==> src/rtl/keypad_pkg.sv <==
// Shared types, widths and column-decode helpers for the 4x4 keypad scanner.
package keypad_pkg;

  localparam int unsigned KEY_W = 4;
  localparam int unsigned NUM_W = 16;
  localparam int unsigned ROWS  = 4;
  localparam int unsigned COLS  = 4;
  localparam int unsigned ROW_W = 2;

  typedef enum logic [1:0] {
    IDLE,
    DEBOUNCE,
    HELD,
    RELEASE
  } state_e;

  // Active columns in one row sample, saturated: 0, 1, or 2 meaning "two or more".
  function automatic logic [1:0] col_hits(input logic [COLS-1:0] cols_n);
    logic [2:0] n;
    n = '0;
    for (int i = 0; i < int'(COLS); i++) n = n + 3'(~cols_n[i]);
    return (n > 3'd1) ? 2'd2 : 2'(n);
  endfunction

  // Index of the lowest active column; only meaningful when exactly one is active.
  function automatic logic [1:0] col_index(input logic [COLS-1:0] cols_n);
    logic [1:0] idx;
    idx = '0;
    for (int i = int'(COLS) - 1; i >= 0; i--) if (!cols_n[i]) idx = 2'(i);
    return idx;
  endfunction

endpackage

==> src/rtl/keypad_scan_4x4_sync2.sv <==
// Two-flop synchronizer for the asynchronous column sense lines; idles high like the pull-ups.
module sync2
  import keypad_pkg::*;
#(
  parameter int unsigned W = COLS
) (
  input  logic         clk,
  input  logic         rst,
  input  logic [W-1:0] d_i,
  output logic [W-1:0] q_o
);

  logic [W-1:0] meta_q;
  logic [W-1:0] sync_q;

  always_ff @(posedge clk) begin
    if (rst) begin
      meta_q <= '1;
      sync_q <= '1;
    end else begin
      meta_q <= d_i;
      sync_q <= meta_q;
    end
  end

  assign q_o = sync_q;

endmodule

==> src/rtl/keypad_scan_4x4.sv <==
// 4x4 matrix keypad scanner: row scan, frame classification with ghost rejection,
// press/release debounce FSM and a 16-bit digit entry shift register.
module keypad_scan_4x4
  import keypad_pkg::*;
#(
  parameter int unsigned SCAN_DIV_BITS   = 16,
  parameter int unsigned DEBOUNCE_FRAMES = 4
) (
  input  logic             clk,
  input  logic             rst,
  output logic [ROWS-1:0]  row_n,
  input  logic [COLS-1:0]  col_n,
  input  logic             clear,
  output logic [KEY_W-1:0] key,
  output logic             key_valid,
  output logic             key_held,
  output logic [NUM_W-1:0] num
);

  logic [COLS-1:0]          col_s;
  logic [SCAN_DIV_BITS-1:0] div_q;
  logic [ROW_W-1:0]         row_idx_q, row_idx_d;
  logic [ROWS-1:0]          row_n_q;
  logic [1:0]               acc_hits_q, acc_hits_d;
  logic [KEY_W-1:0]         acc_code_q, acc_code_d;
  logic [1:0]               row_hits, sum_hits;
  logic [2:0]               hit_sum;
  logic [KEY_W-1:0]         frame_code;
  logic                     tick, frame_end, frame_single;

  state_e                   state_q, state_d;
  logic [3:0]               cnt_q, cnt_d, cnt_inc;
  logic                     cnt_done, same_code;
  logic [KEY_W-1:0]         cand_q, cand_d;
  logic [KEY_W-1:0]         key_q, key_d;
  logic                     key_valid_q, key_valid_d;
  logic                     key_held_q;
  logic [NUM_W-1:0]         num_q, num_d;

  sync2 #(.W(COLS)) u_sync (
    .clk (clk),
    .rst (rst),
    .d_i (col_n),
    .q_o (col_s)
  );

  assign tick      = &div_q;
  assign frame_end = tick && (row_idx_q == 2'(ROWS - 1));

  // Accumulate contacts over the four row samples of a frame.
  always_comb begin
    row_hits   = col_hits(col_s);
    hit_sum    = 3'(acc_hits_q) + 3'(row_hits);
    sum_hits   = (hit_sum > 3'd1) ? 2'd2 : 2'(hit_sum);
    frame_code = (row_hits == 2'd1) ? {row_idx_q, col_index(col_s)} : acc_code_q;
    row_idx_d  = tick ? row_idx_q + 2'd1 : row_idx_q;
    acc_hits_d = acc_hits_q;
    acc_code_d = acc_code_q;
    if (tick) begin
      acc_hits_d = frame_end ? 2'd0 : sum_hits;
      acc_code_d = frame_end ? '0 : frame_code;
    end
  end

  assign frame_single = frame_end && (sum_hits == 2'd1);
  assign cnt_inc      = cnt_q + 4'd1;
  assign cnt_done     = (cnt_inc == 4'(DEBOUNCE_FRAMES));
  assign same_code    = (frame_code == cand_q);

  always_ff @(posedge clk) begin
    if (rst) begin
      div_q       <= '0;
      row_idx_q   <= '0;
      row_n_q     <= '1;
      acc_hits_q  <= '0;
      acc_code_q  <= '0;
      state_q     <= IDLE;
      cnt_q       <= '0;
      cand_q      <= '0;
      key_q       <= '0;
      key_valid_q <= 1'b0;
      key_held_q  <= 1'b0;
      num_q       <= '0;
    end else begin
      div_q       <= div_q + SCAN_DIV_BITS'(1);
      row_idx_q   <= row_idx_d;
      row_n_q     <= ~(ROWS'(1) << row_idx_d);
      acc_hits_q  <= acc_hits_d;
      acc_code_q  <= acc_code_d;
      state_q     <= state_d;
      cnt_q       <= cnt_d;
      cand_q      <= cand_d;
      key_q       <= key_d;
      key_valid_q <= key_valid_d;
      key_held_q  <= (state_d == HELD) || (state_d == RELEASE);
      num_q       <= num_d;
    end
  end

  // Next state: evaluated only at frame end; MULTI frames count as NONE.
  always_comb begin
    state_d = state_q;
    if (frame_end) begin
      case (state_q)
        IDLE:     if (frame_single) state_d = DEBOUNCE;
        DEBOUNCE: begin
          if (!frame_single)              state_d = IDLE;
          else if (same_code && cnt_done) state_d = HELD;
        end
        HELD:     if (!frame_single) state_d = RELEASE;
        RELEASE: begin
          if (frame_single)  state_d = HELD;
          else if (cnt_done) state_d = IDLE;
        end
        default:  state_d = IDLE;
      endcase
    end
  end

  // Datapath updates: candidate tracking, frame counter, key strobe and entry shift.
  always_comb begin
    cand_d      = cand_q;
    cnt_d       = cnt_q;
    key_d       = key_q;
    key_valid_d = 1'b0;
    if (frame_end) begin
      case (state_q)
        IDLE: begin
          if (frame_single) begin
            cand_d = frame_code;
            cnt_d  = 4'd1;
          end
        end
        DEBOUNCE: begin
          if (frame_single && same_code) begin
            cnt_d = cnt_inc;
            if (cnt_done) begin
              key_d       = cand_q;
              key_valid_d = 1'b1;
            end
          end else if (frame_single) begin
            cand_d = frame_code;
            cnt_d  = 4'd1;
          end
        end
        HELD:    if (!frame_single) cnt_d = 4'd1;
        RELEASE: if (!frame_single) cnt_d = cnt_inc;
        default: ;
      endcase
    end
    num_d = num_q;
    if (clear)            num_d = '0;
    else if (key_valid_d) num_d = {num_q[NUM_W-KEY_W-1:0], cand_q};
  end

  assign row_n     = row_n_q;
  assign key       = key_q;
  assign key_valid = key_valid_q;
  assign key_held  = key_held_q;
  assign num       = num_q;

endmodule

==> config.mk <==
export PLATFORM = ihp-sg13g2
export DESIGN_NAME = keypad_scan_4x4
export DESIGN_NICKNAME = d
export VERILOG_FILES = /design/src/rtl/keypad_pkg.sv /design/src/rtl/keypad_scan_4x4_sync2.sv /design/src/rtl/keypad_scan_4x4.sv
export SDC_FILE = /design/constraint.sdc
export NUM_CORES = 1
export LEC_CHECK = 0
export ABC_AREA = 1
export BUFFER_PORTS_ARGS = -buffer_cell sg13g2_buf_2
export CORE_ASPECT_RATIO = 1.25
export CORE_MARGIN = 20
export CORE_UTILIZATION = 40
export DETAILED_ROUTE_END_ITERATION = 10
export PLACE_DENSITY_LB_ADDON = 0.25
export SYNTH_ARGS = -nofsm -noshare
export SYNTH_HDL_FRONTEND = slang
export SYNTH_SLANG_ARGS = --single-unit
==> constraint.sdc <==
create_clock -name clk -period 6.04 [get_ports clk]
set_input_delay 0 -clock clk [delete_from_list [all_inputs] [get_ports clk]]
set_output_delay 0 -clock clk [all_outputs]
set_load 0.005 [all_outputs]
==> results of run 1 <==
==> power breakdown <==
part | switching, mW | internal (mW)
Clock | 0.126 | 0.206
Combinational | 0.0188 | 0.0116
Sequential | 0.00131 | 0.596
Total | 0.147 | 0.814
==> cell type report <==
| type | count | share of cell area (%) |
|---|---|---|
| sequential | 67 | 46.4 |
| timing repair buffer | 50 | 6.72 |
| inverter | 36 | 2.85 |
| tie | 67 | 6.88 |
| clock inverter | 13 | 1.00 |
| clock buffer | 17 | 5.54 |
| multi-input combinational | 234 | 30.6 |
==> what timing repair did <==
action,4_1_cts,5_1_grt
endpoints found under the hold margin,15,0
endpoints found under the setup margin,0,0
hold buffers,6,0
==> worst paths after layout <==
path / from / endpoint / slack, ns / cells after the start
max: div_q[1]$_SDFF_PP0_ / key[0]$_SDFFE_PP0P_ / 3.32 / 15
min: col_n[0] / u_sync.meta_q[0]$_SDFF_PP1_ / 0.20 / 3
max reg2reg: div_q[1]$_SDFF_PP0_ / key[0]$_SDFFE_PP0P_ / 3.32 / 15
min reg2reg: u_sync.meta_q[3]$_SDFF_PP1_ / u_sync.q_o[3]$_SDFF_PP1_ / 0.27 / 1
==> metal layers <==
| metal | vias up | track usage (%) | wire length (um) |
|---|---|---|---|
| Metal4 | 0 | 0.142 | 183 |
| Metal1 | 1369 | - | - |
| Metal3 | 41 | 7.40 | 3710 |
| Metal2 | 976 | 13.0 | 4900 |
| Metal5 | - | 0 | 0 |
==> worst max-delay path, cell delays in order, from the launching register on <==
cell      delay [ns]
dfrbpq_1        0.20
nand2_2         0.07
nor3_2          0.13
nand4_1         0.20
nor3_2          0.15
nand4_1         0.21
nor3_2          0.18
nand4_1         0.25
nor2_2          0.19
nand2b_2        0.13
nor2b_2         0.08
nand3_1         0.36
inv_4           0.06
buf_1           0.19
nand2_1         0.11
a21oi_1         0.08
==> logic make-up (layout without fill, tap and decap cells) <==
group | Yosys count | count (layout) | share of synthesized area (%)
xor+xnor | 12 | 12 | 3.02
other cells | 1 | 67 | 0.126
simple gates | 183 | 183 | 28.3
flops | 67 | 67 | 57.0
compound gates | 39 | 39 | 6.20
buf+inv | 46 | 116 | 5.42
==> synthesized netlist by cell type (all sizes together) <==
master	number	area, um^2
nor2b	5	49.0
nand3b	1	12.7
a21oi	20	181
a21o	1	12.7
inv	36	201
nand4	6	65.3
tiehi	1	7.26
nor2	61	483
buf	10	111
xnor2	8	116
nor3	38	439
nand2	49	363
dfrbpq	67	3280
nand2b	13	123
and3	1	12.7
xor2	4	58.1
and2	1	9.07
o21ai	18	163
nand3	8	72.6
==> registers in the layout, summed over array words and instances (netlist names) <==
name / cells
acc_code_q: 4
acc_hits_q: 2
cand_q: 4
cnt_q: 4
div_q: 16
key: 4
key_valid: 1
num: 16
row_idx_q: 2
row_n: 4
state_q: 2
u_sync.meta_q: 4
u_sync.q_o: 4
==> metrics by stage <==
| step | instances | power, mW |
|---|---|---|
| finish | 484 | 0.961 |
| global route | 484 | 0.990 |
| CTS | 484 | 0.968 |
| detailed placement | 448 | 0.631 |
| global placement | 448 | 0.631 |
| floorplan | 414 | 0.625 |
==> placed cells by master, fill, tap and decap left out <==
| cell | synthesis | final |
|---|---|---|
| and2_1 | 1 | 1 |
| inv_1 | 35 | 48 |
| nor2b_2 | 1 | 1 |
| xor2_1 | 4 | 4 |
| a21oi_1 | 20 | 20 |
| nor2_2 | 11 | 11 |
| and3_1 | 1 | 1 |
| nor2b_1 | 4 | 4 |
| tiehi | 1 | 67 |
| nor3_1 | 25 | 25 |
| buf_4 | 3 | 1 |
| nand3_1 | 8 | 8 |
| buf_2 | 0 | 32 |
| o21ai_1 | 18 | 18 |
| nand4_1 | 6 | 6 |
| dlygate4sd3_1 | 0 | 6 |
| a21o_1 | 1 | 1 |
| dfrbpq_1 | 67 | 67 |
| xnor2_1 | 8 | 8 |
| buf_8 | 1 | 16 |
| nand3b_1 | 1 | 1 |
| nand2_1 | 47 | 47 |
| nand2b_2 | 1 | 1 |
| nand2b_1 | 12 | 12 |
| inv_4 | 1 | 1 |
| nor2_1 | 50 | 50 |
| nor3_2 | 13 | 13 |
| nand2_2 | 2 | 2 |
| buf_1 | 6 | 12 |
==> flow_summary.json, run 1 <==
{
  "die_w_um": 147,
  "start_util_pct": 41.9,
  "synthCells": 348,
  "hold_viol": 0,
  "final_util_pct": 51.4,
  "peakVddDrop_uv": 1610,
  "grt_pass1_wl_mm": 14.5,
  "cp.required_ns": 6.24,
  "io_buffers": 32,
  "die_y_um": 174,
  "cts.sinks": 67,
  "dieArea_mm2": 0.0257,
  "leakagePower_nw": 447,
  "area_delta_synth_final_pct": 22.7,
  "tightest_slew_ns": 0.433,
  "power_density_mw_per_mm2": 136,
  "yosysWarnings": 1,
  "cts-htree-levels": 4,
  "place_ws_ns": 3.33,
  "ctsResizeCount": 0,
  "mappedNetlistArea_mm2": 0.00576,
  "numCtsBuffers": 17,
  "route.detailed.drc": 0,
  "status": "finished with violations",
  "root_buffer": "buf_4",
  "dr_total_vias": 2386,
  "end_kind": "register",
  "core_mm2": 0.0138,
  "n_fill_cell": 806,
  "cts_tree": "done",
  "wl_per_cell_um": 18.2,
  "grt_antenna_before_repair": 0,
  "finalNetCount": 480,
  "clockBufferDepth": 2,
  "routed_via_density": 4.93,
  "drive_above_1_share_pct": 16.1,
  "max_freq_mhz": 368,
  "placed_cell_area_mm2": 0.00651,
  "regArea_mm2": 0.00328,
  "overflow": 0,
  "cts_setup_buffers": 0,
  "clkSlewWorstSetupHoldPaths_ns": 0.03,
  "hpwl_mm": 6.66,
  "top_level_ports": 33,
  "rsz0062_at_grt": "false",
  "setup_slack_ns": 3.32,
  "drt_iter0_drc": 118,
  "ys_ff_latch": 67,
  "clk_latency_ns": 0.33,
  "slew_headroom_pct": 82.7,
  "postLayoutCellArea_mm2": 0.00707,
  "grt_util_all_layers_pct": 4.98,
  "skew_ns": 0.00403,
  "violations": "fanout limit",
  "num_antenna_cells": 0,
  "multi_input_area_mm2": 0.00216,
  "timing.final.crit_share_pct": 45.0,
  "drv_slew": 0,
  "worst_hold_slack_ns": 0.198,
  "rows": 34,
  "grt_pass1_vias": 2391,
  "synth_cell_type_count": 27,
  "hp-class": "input port to register",
  "min_period_ns": 2.72,
  "max-cap-violations": 0,
  "syn_area_per_cell_um2": 16.6,
  "drt_pass1_iterations": 4,
  "grt_max_degree": 17,
  "crit_type": "register to register",
  "cp_max_fo": 8,
  "setup_tns_ns": 0,
  "drv_fanout": 1,
  "setup_viol": 0,
  "ant_nets": 0,
  "tap-cell-count": 0,
  "arrival_ns": 2.92,
  "wirelength_mm": 8.80,
  "yosysSeqAreaShare_pct": 57.0,
  "cp-start-kind": "register",
  "gp_congestion": 0.497
}
Note: power is estimated with default switching activity, not from simulation.
==> run 2, diff against run 1 <==
Clock period 6.04 ns to 2.6 ns, I/O delays scaled along.
==> flow_summary.json, run 2 (synthesized netlist as in run 1, its figures left out) <==
{
  "setup_viol": 0,
  "ant_nets": 0,
  "cp-start-kind": "register",
  "arrival_ns": 2.55,
  "wl_per_cell_um": 17.5,
  "drv_slew": 0,
  "clockBufferDepth": 2,
  "wirelength_mm": 8.65,
  "root_buffer": "buf_4",
  "hold_viol": 0,
  "hp-class": "input port to register",
  "cp_max_fo": 8,
  "rsz0062_at_grt": "false",
  "hpwl_mm": 6.57,
  "drive_above_1_share_pct": 16.4,
  "status": "finished with violations",
  "min_period_ns": 2.35,
  "violations": "fanout limit",
  "end_kind": "register",
  "total_power_mw": 2.23,
  "layout_common_cells": "dfrbpq_1 (67), tiehi (67), nor2_1 (50)",
  "grt_antenna_before_repair": 0,
  "clk_latency_ns": 0.33,
  "numCtsBuffers": 17,
  "num_antenna_cells": 0,
  "core_mm2": 0.0138,
  "cts.sinks": 67,
  "dr_total_vias": 2452,
  "cp.required_ns": 2.80,
  "route.detailed.drc": 0,
  "cts_tree": "done",
  "finalNetCount": 489,
  "timing.final.crit_share_pct": 90.5,
  "drt_iter0_drc": 74,
  "die_y_um": 174,
  "n_fill_cell": 794,
  "leakagePower_nw": 447,
  "max-cap-violations": 0,
  "clkSlewWorstSetupHoldPaths_ns": 0.03,
  "top_level_ports": 33,
  "tap-cell-count": 0,
  "tightest_slew_ns": 0.362,
  "area_delta_synth_final_pct": 23.9,
  "power_density_mw_per_mm2": 313,
  "dieArea_mm2": 0.0257,
  "routed_via_density": 4.97,
  "gp_congestion": 0.496,
  "skew_ns": 0.00269,
  "setup_tns_ns": 0,
  "grt_util_all_layers_pct": 4.90,
  "slew_headroom_pct": 85.6,
  "start_util_pct": 41.9,
  "crit_type": "register to register",
  "io_buffers": 32,
  "grt_pass1_vias": 2461,
  "die_w_um": 147,
  "overflow": 0,
  "cts-htree-levels": 4,
  "grt_pass1_wl_mm": 14.5,
  "drv_fanout": 1,
  "peakVddDrop_uv": 3660,
  "max_freq_mhz": 425,
  "grt_max_degree": 17,
  "drt_pass1_iterations": 4,
  "rows": 34
}
run 2: metrics by stage:
step / hold WS (ns) / setup WS, ns / cells / utilization, % / instance area (um^2)
floorplan: 0.0968 / 0.572 / 414 / - / 6240
global placement: 0.160 / 0.294 / 452 / 47.5 / 6540
detailed placement: 0.164 / 0.190 / 452 / 47.5 / 6540
CTS: 0.179 / 0.176 / 488 / 51.6 / 7100
global route: 0.177 / 0.00918 / 493 / 51.9 / 7140
finish: 0.203 / 0.248 / 493 / 51.9 / 7140
run 2: timing repair:
action	in CTS	in global routing
setup buffers	0	5
resized for setup	0	1
hold buffers	6	0
setup endpoints to repair	0	20
hold endpoints to repair	14	0
run 2: path summary, 6_finish.rpt:
path / startpoint / to / slack [ns] / depth (start not counted)
max reg2reg: div_q[0]$_SDFF_PP0_ / key[0]$_SDFFE_PP0P_ / 0.25 / 17
min: col_n[3] / u_sync.meta_q[3]$_SDFF_PP1_ / 0.20 / 3
min reg2reg: u_sync.meta_q[3]$_SDFF_PP1_ / u_sync.q_o[3]$_SDFF_PP1_ / 0.26 / 1
max: div_q[0]$_SDFF_PP0_ / key[0]$_SDFFE_PP0P_ / 0.25 / 17
run 2: area by class of cell:
cell class	instances	area [um^2]	share of cell area [%]
Multi-Input combinational cell	234	2160	30.3
Tie cell	67	486	6.81
Inverter	36	201	2.82
Clock buffer	17	392	5.49
Sequential cell	67	3280	46.0
Timing Repair Buffer	59	546	7.65
Clock inverter	13	70.8	0.991
run 2: critical path, cell delays in order (launching register included):
cell	delay (ns)
dfrbpq_1	0.20
nand2_2	0.07
nor3_2	0.12
nand4_1	0.13
buf_2	0.11
nor3_2	0.12
nand4_1	0.21
nor3_2	0.19
nand4_1	0.23
nor2_2	0.11
nand2b_2	0.10
nor2b_2	0.09
nand3_1	0.08
buf_2	0.14
inv_4	0.04
buf_2	0.12
nand2_1	0.08
a21oi_1	0.08
run 2: per-layer routing:
layer   GRT usage, %  wire length [um]
Metal5             0                 0
Metal4             0               142
Metal3          7.82              3790
Metal2          12.3              4720
run 2: report_power, final:
| part | internal [mW] | switching [mW] |
|---|---|---|
| Combinational | 0.0279 | 0.0443 |
| Clock | 0.478 | 0.294 |
| Sequential | 1.39 | 0.00307 |
==> run 3, diff against run 2 <==
Settings changed: CAP_MARGIN set to 0, CORE_ASPECT_RATIO 1.25 to 1.2, TNS_END_PERCENT set to 30.
==> flow_summary.json, run 3 (synthesized netlist as in run 1, its figures left out) <==
{
  "status": "finished with violations",
  "violations": "fanout limit",
  "area_delta_synth_final_pct": 23.6,
  "clk_latency_ns": 0.33,
  "cp-start-kind": "register",
  "die_y_um": 171,
  "cts_tree": "done",
  "worstHoldStart": "rst",
  "layout_common_cells": "dfrbpq_1 (67), tiehi (67), nor2_1 (50)",
  "cp_max_fo": 8,
  "clockBufferDepth": 2,
  "num_antenna_cells": 0,
  "grt_util_all_layers_pct": 4.95,
  "tap-cell-count": 0,
  "finalNetCount": 487,
  "drv_fanout": 1,
  "wirelength_mm": 8.54,
  "grtUsagemetal2_pct": 13.4,
  "reg2reg_from": "div_q[0]$_SDFF_PP0_",
  "min_period_ns": 2.31,
  "cp.required_ns": 2.80,
  "hp-class": "input port to register",
  "top_level_ports": 33,
  "gr-usage-metal3_pct": 7.14,
  "arrival_ns": 2.51,
  "ant_nets": 0,
  "critPathLaunch": "div_q[0]$_SDFF_PP0_",
  "clkSlewWorstSetupHoldPaths_ns": 0.03,
  "dieArea_mm2": 0.0256,
  "dr_total_vias": 2444,
  "drt_pass1_iterations": 4,
  "setup_slack_ns": 0.293,
  "final_util_pct": 50.9,
  "grt_busiest_layer": "Metal2",
  "ctsResizeCount": 0,
  "timing.final.crit_share_pct": 88.7,
  "drive_above_1_share_pct": 16.3,
  "grt_pass1_vias": 2379,
  "numCtsBuffers": 17,
  "gp_congestion": 0.480,
  "overflow": 0,
  "grt_pass1_wl_mm": 14.1,
  "skew_ns": 0.00275,
  "leakagePower_nw": 460,
  "slowest_delay_ns": 0.20,
  "die_w_um": 150,
  "rrSetupSlack_ns": 0.29,
  "route.detailed.drc": 0,
  "end_kind": "register",
  "slew_headroom_pct": 86.3,
  "worstPathCellList": "nand2_2 -> nor3_2 -> nand4_1 -> nor3_2 -> nand4_1 -> nor3_2 -> nand4_1 -> buf_2 -> nor2_2 -> nand2b_2 -> nor2b_2 -> nand3_1 -> buf_2 -> buf_1 -> nand2_1 -> a21oi_1",
  "gr-usage-metal4_pct": 0,
  "max-cap-violations": 0,
  "grt_antenna_before_repair": 0,
  "hpwl_mm": 6.55,
  "drt_iter0_drc": 108,
  "peakVddDrop_uv": 4670,
  "place_ws_ns": 0.195,
  "rows": 34,
  "cts.sinks": 67,
  "crit_type": "register to register",
  "routed_via_density": 4.98,
  "drv_slew": 0,
  "slowest_stage": "dfrbpq_1",
  "wl_per_cell_um": 17.4,
  "start_util_pct": 41.2,
  "core_mm2": 0.0140,
  "tightest_slew_ns": 0.344,
  "power_density_mw_per_mm2": 313,
  "io_buffers": 32,
  "hold_viol": 0,
  "grt_max_degree": 17,
  "root_buffer": "buf_4",
  "setup_viol": 0,
  "max_freq_mhz": 434,
  "worst_hold_slack_ns": 0.0308,
  "cts-htree-levels": 4
}
-- run 3: worst max-delay path: cells and delay by family (launching register included) --
| family | cells | cell delay (ns) |
|---|---|---|
| simple gates | 12 | 1.45 |
| buf+inv | 3 | 0.46 |
| flops | 1 | 0.20 |
| compound gates | 1 | 0.06 |
-- run 3: where the power goes --
group / total [mW] / switching [mW] / internal, mW
logic: 0.0722 / 0.0438 / 0.0284
registers: 1.39 / 0.00294 / 1.39
clock network: 0.769 / 0.291 / 0.478
total: 2.23 / 0.338 / 1.89
-- run 3: repair_timing --
item / in CTS / in global routing
hold endpoints to repair: 5 / 0
endpoints found under the setup margin: 0 / 16
setup buffers: 0 / 2
hold buffers: 6 / 0
-- run 3: area by class of cell --
type,count,area [um^2]
Fill cell,831,6880
Sequential cell,67,3280
Tie cell,67,486
Clock inverter,13,70.8
Clock buffer,17,392
Multi-Input combinational cell,234,2160
Timing Repair Buffer,57,530
Inverter,36,201
-- run 3: path summary, 6_finish.rpt --
check                             endpoint  cells past startpoint
setup / recovery       num[3]$_SDFFE_PP0P_                     16
setup reg to reg       num[3]$_SDFFE_PP0P_                     16
hold reg to reg   u_sync.q_o[1]$_SDFF_PP1_                      1
hold / removal         div_q[2]$_SDFF_PP0_                      3
-- run 3: metal layers --
metal / routed length (um) / part of all wire [%]
Metal2: 4670 / 55
Metal3: 3600 / 42
Metal4: 273 / 3.2
Metal5: 0 / 0
-- run 3: metrics by stage --
step	instances	power (mW)	cell area (um^2)	setup TNS (ns)
after global routing	491	2.30	7120	-0.00923
after CTS	489	2.25	7110	0
after floorplan	414	1.45	6240	0
final	491	2.23	7120	0
after detailed placement	453	1.47	6550	0
after global placement	453	1.47	6550	0
